[config.mk]
export PLATFORM = asap7
export DESIGN_NAME = if_id_elastic
export DESIGN_NICKNAME = d
export VERILOG_FILES = /design/src/rtl/if_id_pkg.sv /design/src/rtl/if_id_elastic_sat_counter.sv /design/src/rtl/if_id_elastic.sv
export SDC_FILE = /design/constraint.sdc
export NUM_CORES = 1
export LEC_CHECK = 0
export BUFFER_PORTS_ARGS = -buffer_cell BUFx2_ASAP7_75t_R
export CORE_UTILIZATION = 55
export CORNER = TC
export CTS_CLUSTER_DIAMETER = 40
export DETAILED_ROUTE_END_ITERATION = 8
export PLACE_DENSITY = 0.92
export SYNTH_ARGS = -nofsm -noshare
export SYNTH_HDL_FRONTEND = slang
export SYNTH_HIERARCHICAL = 1
export SYNTH_MINIMUM_KEEP_SIZE = 0
export SYNTH_SLANG_ARGS = --single-unit
[constraint.sdc]
# times in ps, capacitances in fF
create_clock -name CLK -period 300 [get_ports CLK]
set_input_delay 30 -clock CLK [delete_from_list [all_inputs] [get_ports CLK]]
set_output_delay 30 -clock CLK [all_outputs]
set_load 2 [all_outputs]
[src/rtl/if_id_pkg.sv]
// Shared types and defaults for the elastic IF/ID pipeline register.
// The entry struct is at the default widths; if_id_elastic builds a width-parametrised copy of it.
package if_id_pkg;

  localparam int INS_W_DEFAULT = 32;
  localparam int PC_W_DEFAULT  = 32;
  localparam logic [INS_W_DEFAULT-1:0] NOP_INSN_DEFAULT = 32'h0000_0000;

  typedef struct packed {
    logic [INS_W_DEFAULT-1:0] ins;
    logic [PC_W_DEFAULT-1:0]  pc;
    logic                     valid;
  } if_id_entry_t;

endpackage

[src/rtl/if_id_elastic_sat_counter.sv]
// Saturating up-counter. It sticks at all-ones and is cleared synchronously.
// It updates on the falling edge so that it lines up with the pipeline registers.
module sat_counter #(
  parameter int W = 16
) (
  input  logic         clk,
  input  logic         clear,
  input  logic         inc,
  output logic [W-1:0] count
);

  always_ff @(negedge clk) begin
    if (clear) begin
      count <= '0;
    end else if (inc && (count != '1)) begin
      count <= count + 1'b1;
    end
  end

endmodule

[src/rtl/if_id_elastic.sv]
// Elastic IF/ID register: valid/ready on both sides, main entry A and skid entry B, flush.
// The optional IF_ID_PERF_EN build adds saturating stall and bubble counters.
module if_id_elastic
  import if_id_pkg::*;
#(
  parameter int               INS_W    = INS_W_DEFAULT,
  parameter int               PC_W     = PC_W_DEFAULT,
  parameter logic [INS_W-1:0] NOP_INSN = INS_W'(NOP_INSN_DEFAULT),
  parameter int               CNT_W    = 16
) (
  input  logic             CLK,
  input  logic             RST,
  input  logic             in_valid,
  output logic             in_ready,
  input  logic [INS_W-1:0] ins,
  input  logic [PC_W-1:0]  next_pc,
  input  logic             flush,
  output logic             out_valid,
  input  logic             out_ready,
  output logic [INS_W-1:0] ins_out,
  output logic [PC_W-1:0]  next_pc_out
`ifdef IF_ID_PERF_EN
  ,
  output logic [CNT_W-1:0] stall_cnt,
  output logic [CNT_W-1:0] bubble_cnt
`endif
);

  typedef struct packed {
    logic [INS_W-1:0] ins;
    logic [PC_W-1:0]  pc;
    logic             valid;
  } entry_t;

  entry_t a_q;
  entry_t b_q;
  logic   push;
  logic   pop;

  // Both handshake outputs come straight from flops, so ready never ripples back to IF.
  assign in_ready    = !b_q.valid;
  assign out_valid   = a_q.valid;
  assign ins_out     = a_q.valid ? a_q.ins : NOP_INSN;
  assign next_pc_out = a_q.pc;

  assign push = in_valid & in_ready;
  assign pop  = out_valid & out_ready;

  always_ff @(negedge CLK) begin
    if (RST) begin
      a_q.valid <= 1'b0;
      a_q.ins   <= NOP_INSN;
      a_q.pc    <= '0;
      b_q.valid <= 1'b0;
    end else if (flush) begin
      a_q.valid <= 1'b0;
      b_q.valid <= 1'b0;
    end else if (push && pop) begin
      a_q.ins   <= ins;
      a_q.pc    <= next_pc;
      a_q.valid <= 1'b1;
    end else if (pop) begin
      // An empty B must not overwrite the pc that ID last saw.
      if (b_q.valid) begin
        a_q <= b_q;
      end else begin
        a_q.valid <= 1'b0;
      end
      b_q.valid <= 1'b0;
    end else if (push) begin
      if (!a_q.valid) begin
        a_q.ins   <= ins;
        a_q.pc    <= next_pc;
        a_q.valid <= 1'b1;
      end else begin
        b_q.ins   <= ins;
        b_q.pc    <= next_pc;
        b_q.valid <= 1'b1;
      end
    end
  end

`ifdef IF_ID_PERF_EN
  logic stall_inc;
  logic bubble_inc;

  assign stall_inc  = a_q.valid & !out_ready;
  assign bubble_inc = !a_q.valid & !flush & !RST;

  sat_counter #(.W(CNT_W)) u_stall_cnt (
    .clk   (CLK),
    .clear (RST),
    .inc   (stall_inc),
    .count (stall_cnt)
  );

  sat_counter #(.W(CNT_W)) u_bubble_cnt (
    .clk   (CLK),
    .clear (RST),
    .inc   (bubble_inc),
    .count (bubble_cnt)
  );
`endif

endmodule

==> summary.md, run 1 <==
| Metric | Value |
|---|---|
| VDD IR max | `5.174 mV` |
| Post-placement worst setup slack | `-88.14 ps` |
| Syn Nets | `683` |
| CP Cell Sequence | `BUFx12f, NOR2x1, BUFx3` |
| Total CTS buffers | `17` |
| Worst-Margin Slew | `around 180 ps` |
| Pin count of the biggest net entering global routing | `65` |
| Run status | `finished with violations` |
| Hold buffer count at CTS | `0` |
| Post-synth cell types | `19` |
| Vias in the first global route | `6067` |
| DRC errors left | `0` |
| DRT Pass-1 Iters | `3` |
| GRT overflow | `0` |
| Clock Root Buffer | `BUFx4` |
| Critical path data arrival time | `381 ps` |
| Vias/cell | `6.969` |
| CTS H-tree depth | `4` |
| Headroom to the max-slew limit | `a little over two fifths` |
| GRT Total Usage | `between 10% and 20%` |
| Worst skew pair latency | `84 ps` |
| Area growth syn-to-layout | `26.04%` |
| Gpl congestion | `0.5505` |
| Site Rows | `46` |
| Wire length per cell | `2.034 um` |
| ANT cells | `0` |
| Synth area leader | `DFFLQNx1` |
| Max-Cap Viols | `0` |
| Via Count | `6126` |
| Sequential area share after synthesis | `43.66%` |
| Final core area utilization | `a little over two thirds` |
| First-pass GRT wire length | `2832 um` |
| Final worst slack | `-111.3 ps` |
| RR Startpoint | `out_valid$_SDFFE_NP0P_` |
| Dpl hpwl | `1204 um` |
| Die height | `~15 um` |
| Drt total wl | `1788 um` |
| Post-synth top flop | `DFFLQNx1` |
| Share of layout cells above drive strength 1 | `42.19%` |
| Critical Path Start Type | `register` |
| CTS max path bufs | `2` |
| Area contributors post-synth | `DFFLQNx1 44%, AOI221x1 15%, NOR2x1 9.8%, OA21x2 7.6%, AO21x1 6.5%` |
| Post-Syn Area per Cell | `0.1414 um^2` |
| Max incr delay on CP | `72 ps` |
| Total negative setup slack | `-5370 ps` |
| Synthesized area | `86.82 um^2` |
| Reg2Reg Depth | `7` |
| HP Class | `register to register` |
| Top post-synthesis cells by count | `130 x DFFLQNx1, 97 x NOR2x1, 70 x BUFx2` |
| Top-level port count | `135` |
| R2R Setup Slk | `-0.4 ps` |
| Clk_skew | `4.568 ps` |
| Syn. warnings | `32` |
| Worst r2r dst | `a_q[56]$_SDFFE_NP0P_` |
| Endpoints failing hold | `0` |
| CTS tree | `done` |
| Leakage Power | `102.2 nW` |
| WHS Path Cells | `1` |
| Nets | `between 800 and 900` |
| Core ar. | `155.6 um^2` |
| Synth Register Bits | `130` |
| Failing checks | `setup timing` |
| Syn Inst Count | `614` |
| Kind of critical path | `register to output pin` |
| Critical path capture point | `ins_out[18]` |
| Hold_ws | `~63 ps` |
| Crit. End Element | `output pin` |
| Setup Viol. Count Final | `68` |
| Most common cell in the synthesized netlist | `DFFLQNx1` |
| Starting Density | `55.80%` |
| WP data required | `between 200 and 300 ps` |
| Die footprint | `about 210 um^2` |
| Crit Path Max Fanout | `22` |
| Final Power | `1.464 mW` |
| Critical-path top delay cell | `DFFLQNx2` |
| Port Buffers | `134` |
| Critical Path Start | `out_valid$_SDFFE_NP0P_` |
| Die X | `around 15 um` |
| Routed Antenna Nets | `0` |
| Synth top area share | `between 40% and 50%` |
| PD cells | `13380 nW/um^2` |
| Post-synth ARST share | `0%` |
| Clock Pin Slew Worst Setup and Hold Paths | `13 ps` |
| RSZ-0062 raised after global routing | `true` |
| Fin. max-slew vios | `0` |
| Sink Count | `between 100 and 150` |
| 1st-iter DRT viols | `58` |
==> metal layers <==
metal / GRT usage (%) / routed length (um) / vias up
M1: - / - / 2390
M2: 21.22 / 625 / 3256
M3: 21.63 / 895 / 375
M4: 3.624 / 170 / 105
M5: 4.229 / 96 / 0
M6: 0 / 0 / 0
M7: 0 / 0 / -
==> critical path, delay by kind of cell, from the launching register on <==
kind | cells | cell delay, ps
buffers and inverters | 2 | 52
flip-flops | 1 | 72
AND/OR/NAND/NOR | 1 | 17
==> state kept, by name, summed over array words and instances, names as in the netlist <==
register and count:
a_q 32, b_q 65, next_pc_out 32, out_valid 1
==> layout by cell type, fill, tap and decap left out, drive strengths merged, types with 2 or more instances in the layout <==
cell    synthesis  final
AOI221         64     64
NAND2          64     64
BUF            84    251
AO21           65     65
NOR2           97     97
AOI211          2      2
INV            36     42
OA21           65     65
DFFLQN        130    130
==> report_power, final <==
part | internal, mW | switching [mW]
Sequential | 0.621 | 0.0512
Combinational | 0.139 | 0.105
Clock | 0.339 | 0.209
Total | 1.10 | 0.365
==> worst min path at each step <==
| stage | from | endpoint | slack [ps] |
|---|---|---|---|
| after global placement | next_pc_out[23]$_SDFFE_NP0P_ | next_pc_out[23]$_SDFFE_NP0P_ | 63 |
| final | a_q[52]$_SDFFE_NP0P_ | a_q[52]$_SDFFE_NP0P_ | 63 |
| after global routing | a_q[60]$_SDFFE_NP0P_ | a_q[60]$_SDFFE_NP0P_ | 64 |
| after detailed placement | next_pc_out[14]$_SDFFE_NP0P_ | next_pc_out[14]$_SDFFE_NP0P_ | 62 |
| after floorplan | next_pc_out[0]$_SDFFE_NP0P_ | next_pc_out[0]$_SDFFE_NP0P_ | 61 |
| after CTS | next_pc_out[14]$_SDFFE_NP0P_ | next_pc_out[14]$_SDFFE_NP0P_ | 63 |
==> cell families (layout without fill, tap and decap cells) <==
| kind of cell | Yosys count | after routing | share of synthesized area, % |
|---|---|---|---|
| DFF | 130 | 130 | 43.66 |
| and+or+nand+nor | 166 | 166 | 16.78 |
| buffers and inverters | 120 | 293 | 9.622 |
| AOI/OAI and AO/OA | 198 | 198 | 29.94 |
==> metrics by stage <==
step / cells / cell area [um^2]
2_1_floorplan: 614 / 89.59
5_1_grt: 879 / 109.4
3_3_place_gp: 803 / 98.87
4_1_cts: 867 / 108.2
6_report: 879 / 109.4
3_5_place_dp: 803 / 98.87
==> repair_timing <==
item                       4_1_cts  5_1_grt
setup endpoints to repair       68      102
gates resized for setup         73        1
setup buffers                   32       11
gates cloned                     0        1
==> cell type report <==
class                   count  area [um^2]
clock buffers              26        4.913
clock inverters             6       0.4374
fillers                   636        46.16
inverters                  36        1.648
multi-input cells         364        40.93
flip-flops and latches    130        37.92
well taps                  92        2.683
repair buffers            225        20.91
(Power assumes the default switching activity.)
==> run 2: changes to the inputs <==
Settings changed: CORE_MARGIN from default to 1.5, CORE_UTILIZATION 55 to 56, PLACE_DENSITY 0.92 to 0.93.
==> summary.md, run 2 (same netlist as run 1, synthesis figures left out) <==
| Metric | Value |
|---|---|
| Critical Path Start Type | `register` |
| PD cells | `13750 nW/um^2 (+2.8%)` |
| Total negative setup slack | `-5433 ps (-62.67 ps)` |
| Clock network power share | `39.2% (+1.8 points)` |
| 1st-iter DRT viols | `88 (+52%)` |
| CTS max path bufs | `2 (unchanged)` |
| Post-placement worst setup slack | `-74.16 ps (+13.99 ps)` |
| Crit Path Max Fanout | `12 (-45%)` |
| Non-Filler Instances | `876 (-0.34%)` |
| Drt total wl | `1869 um (+4.5%)` |
| DRT Pass-1 Iters | `4 (+1)` |
| Leakage Power | `102.6 nW (+0.38%)` |
| First-pass GRT wire length | `2926 um (+3.3%)` |
| NetSw | `364.6 uW (-0.18%)` |
| Fin. max-slew vios | `0 (unchanged)` |
| Final Power | `1.508 mW (+3.0%)` |
| Reg2Reg Depth | `7 (unchanged)` |
| Total CTS buffers | `17 (unchanged)` |
| Most flop-heavy register | `b_q` |
| Vias/cell | `7.050 (+1.2%)` |
| Die footprint | `238.7 um^2 (+13%)` |
| CTS H-tree depth | `4 (unchanged)` |
| Max reg flops | `65 (unchanged)` |
| Die X | `15.45 um (+6.1%)` |
| Via Count | `6176 (+0.82%)` |
| Dpl hpwl | `1255 um (+4.2%)` |
| Fill count | `595 (-6.4%)` |
| Vias in the first global route | `6028 (-0.64%)` |
| ANT cells | `0 (unchanged)` |
| Failing checks | `setup timing` |
| Setup Viol. Count Final | `73 (+7.4%)` |
| Max-Cap Viols | `0 (unchanged)` |
| Gpl congestion | `0.5611 (+1.9%)` |
| Clk_skew | `4.811 ps (+0.2430 ps)` |
| Kind of critical path | `register to output pin` |
| Clock Root Buffer | `BUFx4` |
| Nets | `842 (-0.12%)` |
| RSZ-0062 raised after global routing | `true` |
| HP Class | `register to register` |
| Inst Count DP | `799 (-0.50%)` |
| Starting Density | `57.54% (+1.7 points)` |
| Top-level port count | `135 (unchanged)` |
| Worst-Margin Slew | `149.4 ps (-31.77 ps)` |
| Clock Pin Slew Worst Setup and Hold Paths | `13 ps (about the same)` |
| Die height | `15.45 um (+6.1%)` |
| Sequential fraction of design power | `44.6% (-1.3 points)` |
| WP data required | `270 ps (about the same)` |
| Core ar. | `150.9 um^2 (-3.0%)` |
| Sink Count | `130 (unchanged)` |
| Switch share | `24.17% (-0.78 points)` |
| Site Rows | `45 (-2.2%)` |
| GRT Total Usage | `9.349% (-1.1 points)` |
| Endpoints failing hold | `0 (unchanged)` |
| Gate power share | `16.2% (-0.5 points)` |
| Wire length per cell | `2.134 um (+4.9%)` |
| Worst skew pair latency | `84 ps (about the same)` |
| Commonest cells after routing, fill and taps aside | `129 x DFFLQNx1, 123 x BUFx3, 96 x NOR2x1, 70 x BUFx2` |
| VDD IR max | `4.378 mV (-15%)` |
| Port Buffers | `134 (unchanged)` |
| Final worst slack | `-111.8 ps (-0.4690 ps)` |
| Routed Antenna Nets | `0 (unchanged)` |
| DRC errors left | `0 (unchanged)` |
| Crit. End Element | `output pin` |
| GRT overflow | `0 (unchanged)` |
| WHS Path Cells | `1 (unchanged)` |
| Cell Int Power | `1.144 mW (+4.1%)` |
| Critical path data arrival time | `382 ps (about the same)` |
| Commonest non-fill, non-tap cell in the layout | `DFFLQNx1` |
| Run status | `finished with violations` |
| Share of layout cells above drive strength 1 | `42.11% (-0.074 points)` |
| Area growth syn-to-layout | `26.38%` |
| CTS tree | `done` |
| Pin count of the biggest net entering global routing | `36 (-45%)` |
| Headroom to the max-slew limit | `53.30% (+9.9 points)` |
| Hold buffer count at CTS | `0 (unchanged)` |
-- run 2: critical path, cell delays in order (launching register included) --
cell      delay, ps
DFFLQNx2         74
BUFx6f           33
NOR2x1           16
BUFx3            21
-- run 2: path summary, 6_finish.rpt --
check	start	to	slack (ps)
worst max-delay path	out_valid$_SDFFE_NP0P_	ins_out[22]	-112
worst max register to register	out_valid$_SDFFE_NP0P_	next_pc_out[0]$_SDFFE_NP0P_	-0.03
worst min register to register	a_q[49]$_SDFFE_NP0P_	a_q[49]$_SDFFE_NP0P_	63
worst min-delay path	a_q[49]$_SDFFE_NP0P_	a_q[49]$_SDFFE_NP0P_	63
-- run 2: cell type report --
type                    count  area, um^2  share of cell area [%]
repair buffers            224       20.76                   18.92
inverters                  36       1.648                   1.501
multi-input cells         364       40.93                   37.30
flip-flops and latches    130       37.92                   34.56
clock buffers              28       5.555                   5.062
clock inverters             4      0.2916                  0.2657
well taps                  90       2.624                   2.392
-- run 2: power by group through the flow --
stage               combinational [mW]  sequential [mW]  clock [mW]
floorplan                        0.181            0.681           0
global route                     0.257            0.676       0.613
finish                           0.245            0.673       0.591
global placement                 0.213            0.685           0
detailed placement               0.218            0.687           0
CTS                              0.237            0.672       0.594
-- run 2: metrics by stage --
stage               area (um^2)  util (%)  hold slack (ps)
floorplan                 89.59         -            60.85
global placement          98.63     65.36            62.59
detailed placement        98.63     65.36            62.12
CTS                       108.0     71.54            63.34
global route              109.7     72.72            63.06
finish                    109.7     72.72            63.29
-- run 2: timing repair --
item	in CTS	in global routing
gates resized for setup	68	2
setup buffers	28	17
pin swaps	1	0
endpoints found under the setup margin	66	105
-- run 2: routing by layer --
| layer | GRT usage (%) | vias to the layer above | routed length, um |
|---|---|---|---|
| M7 | 0 | - | 0 |
| M6 | 0 | 0 | 0 |
| M5 | 4.052 | 0 | 101 |
| M4 | 3.004 | 109 | 147 |
| M3 | 20.19 | 359 | 986 |
| M2 | 18.02 | 3320 | 633 |
| M1 | - | 2388 | - |
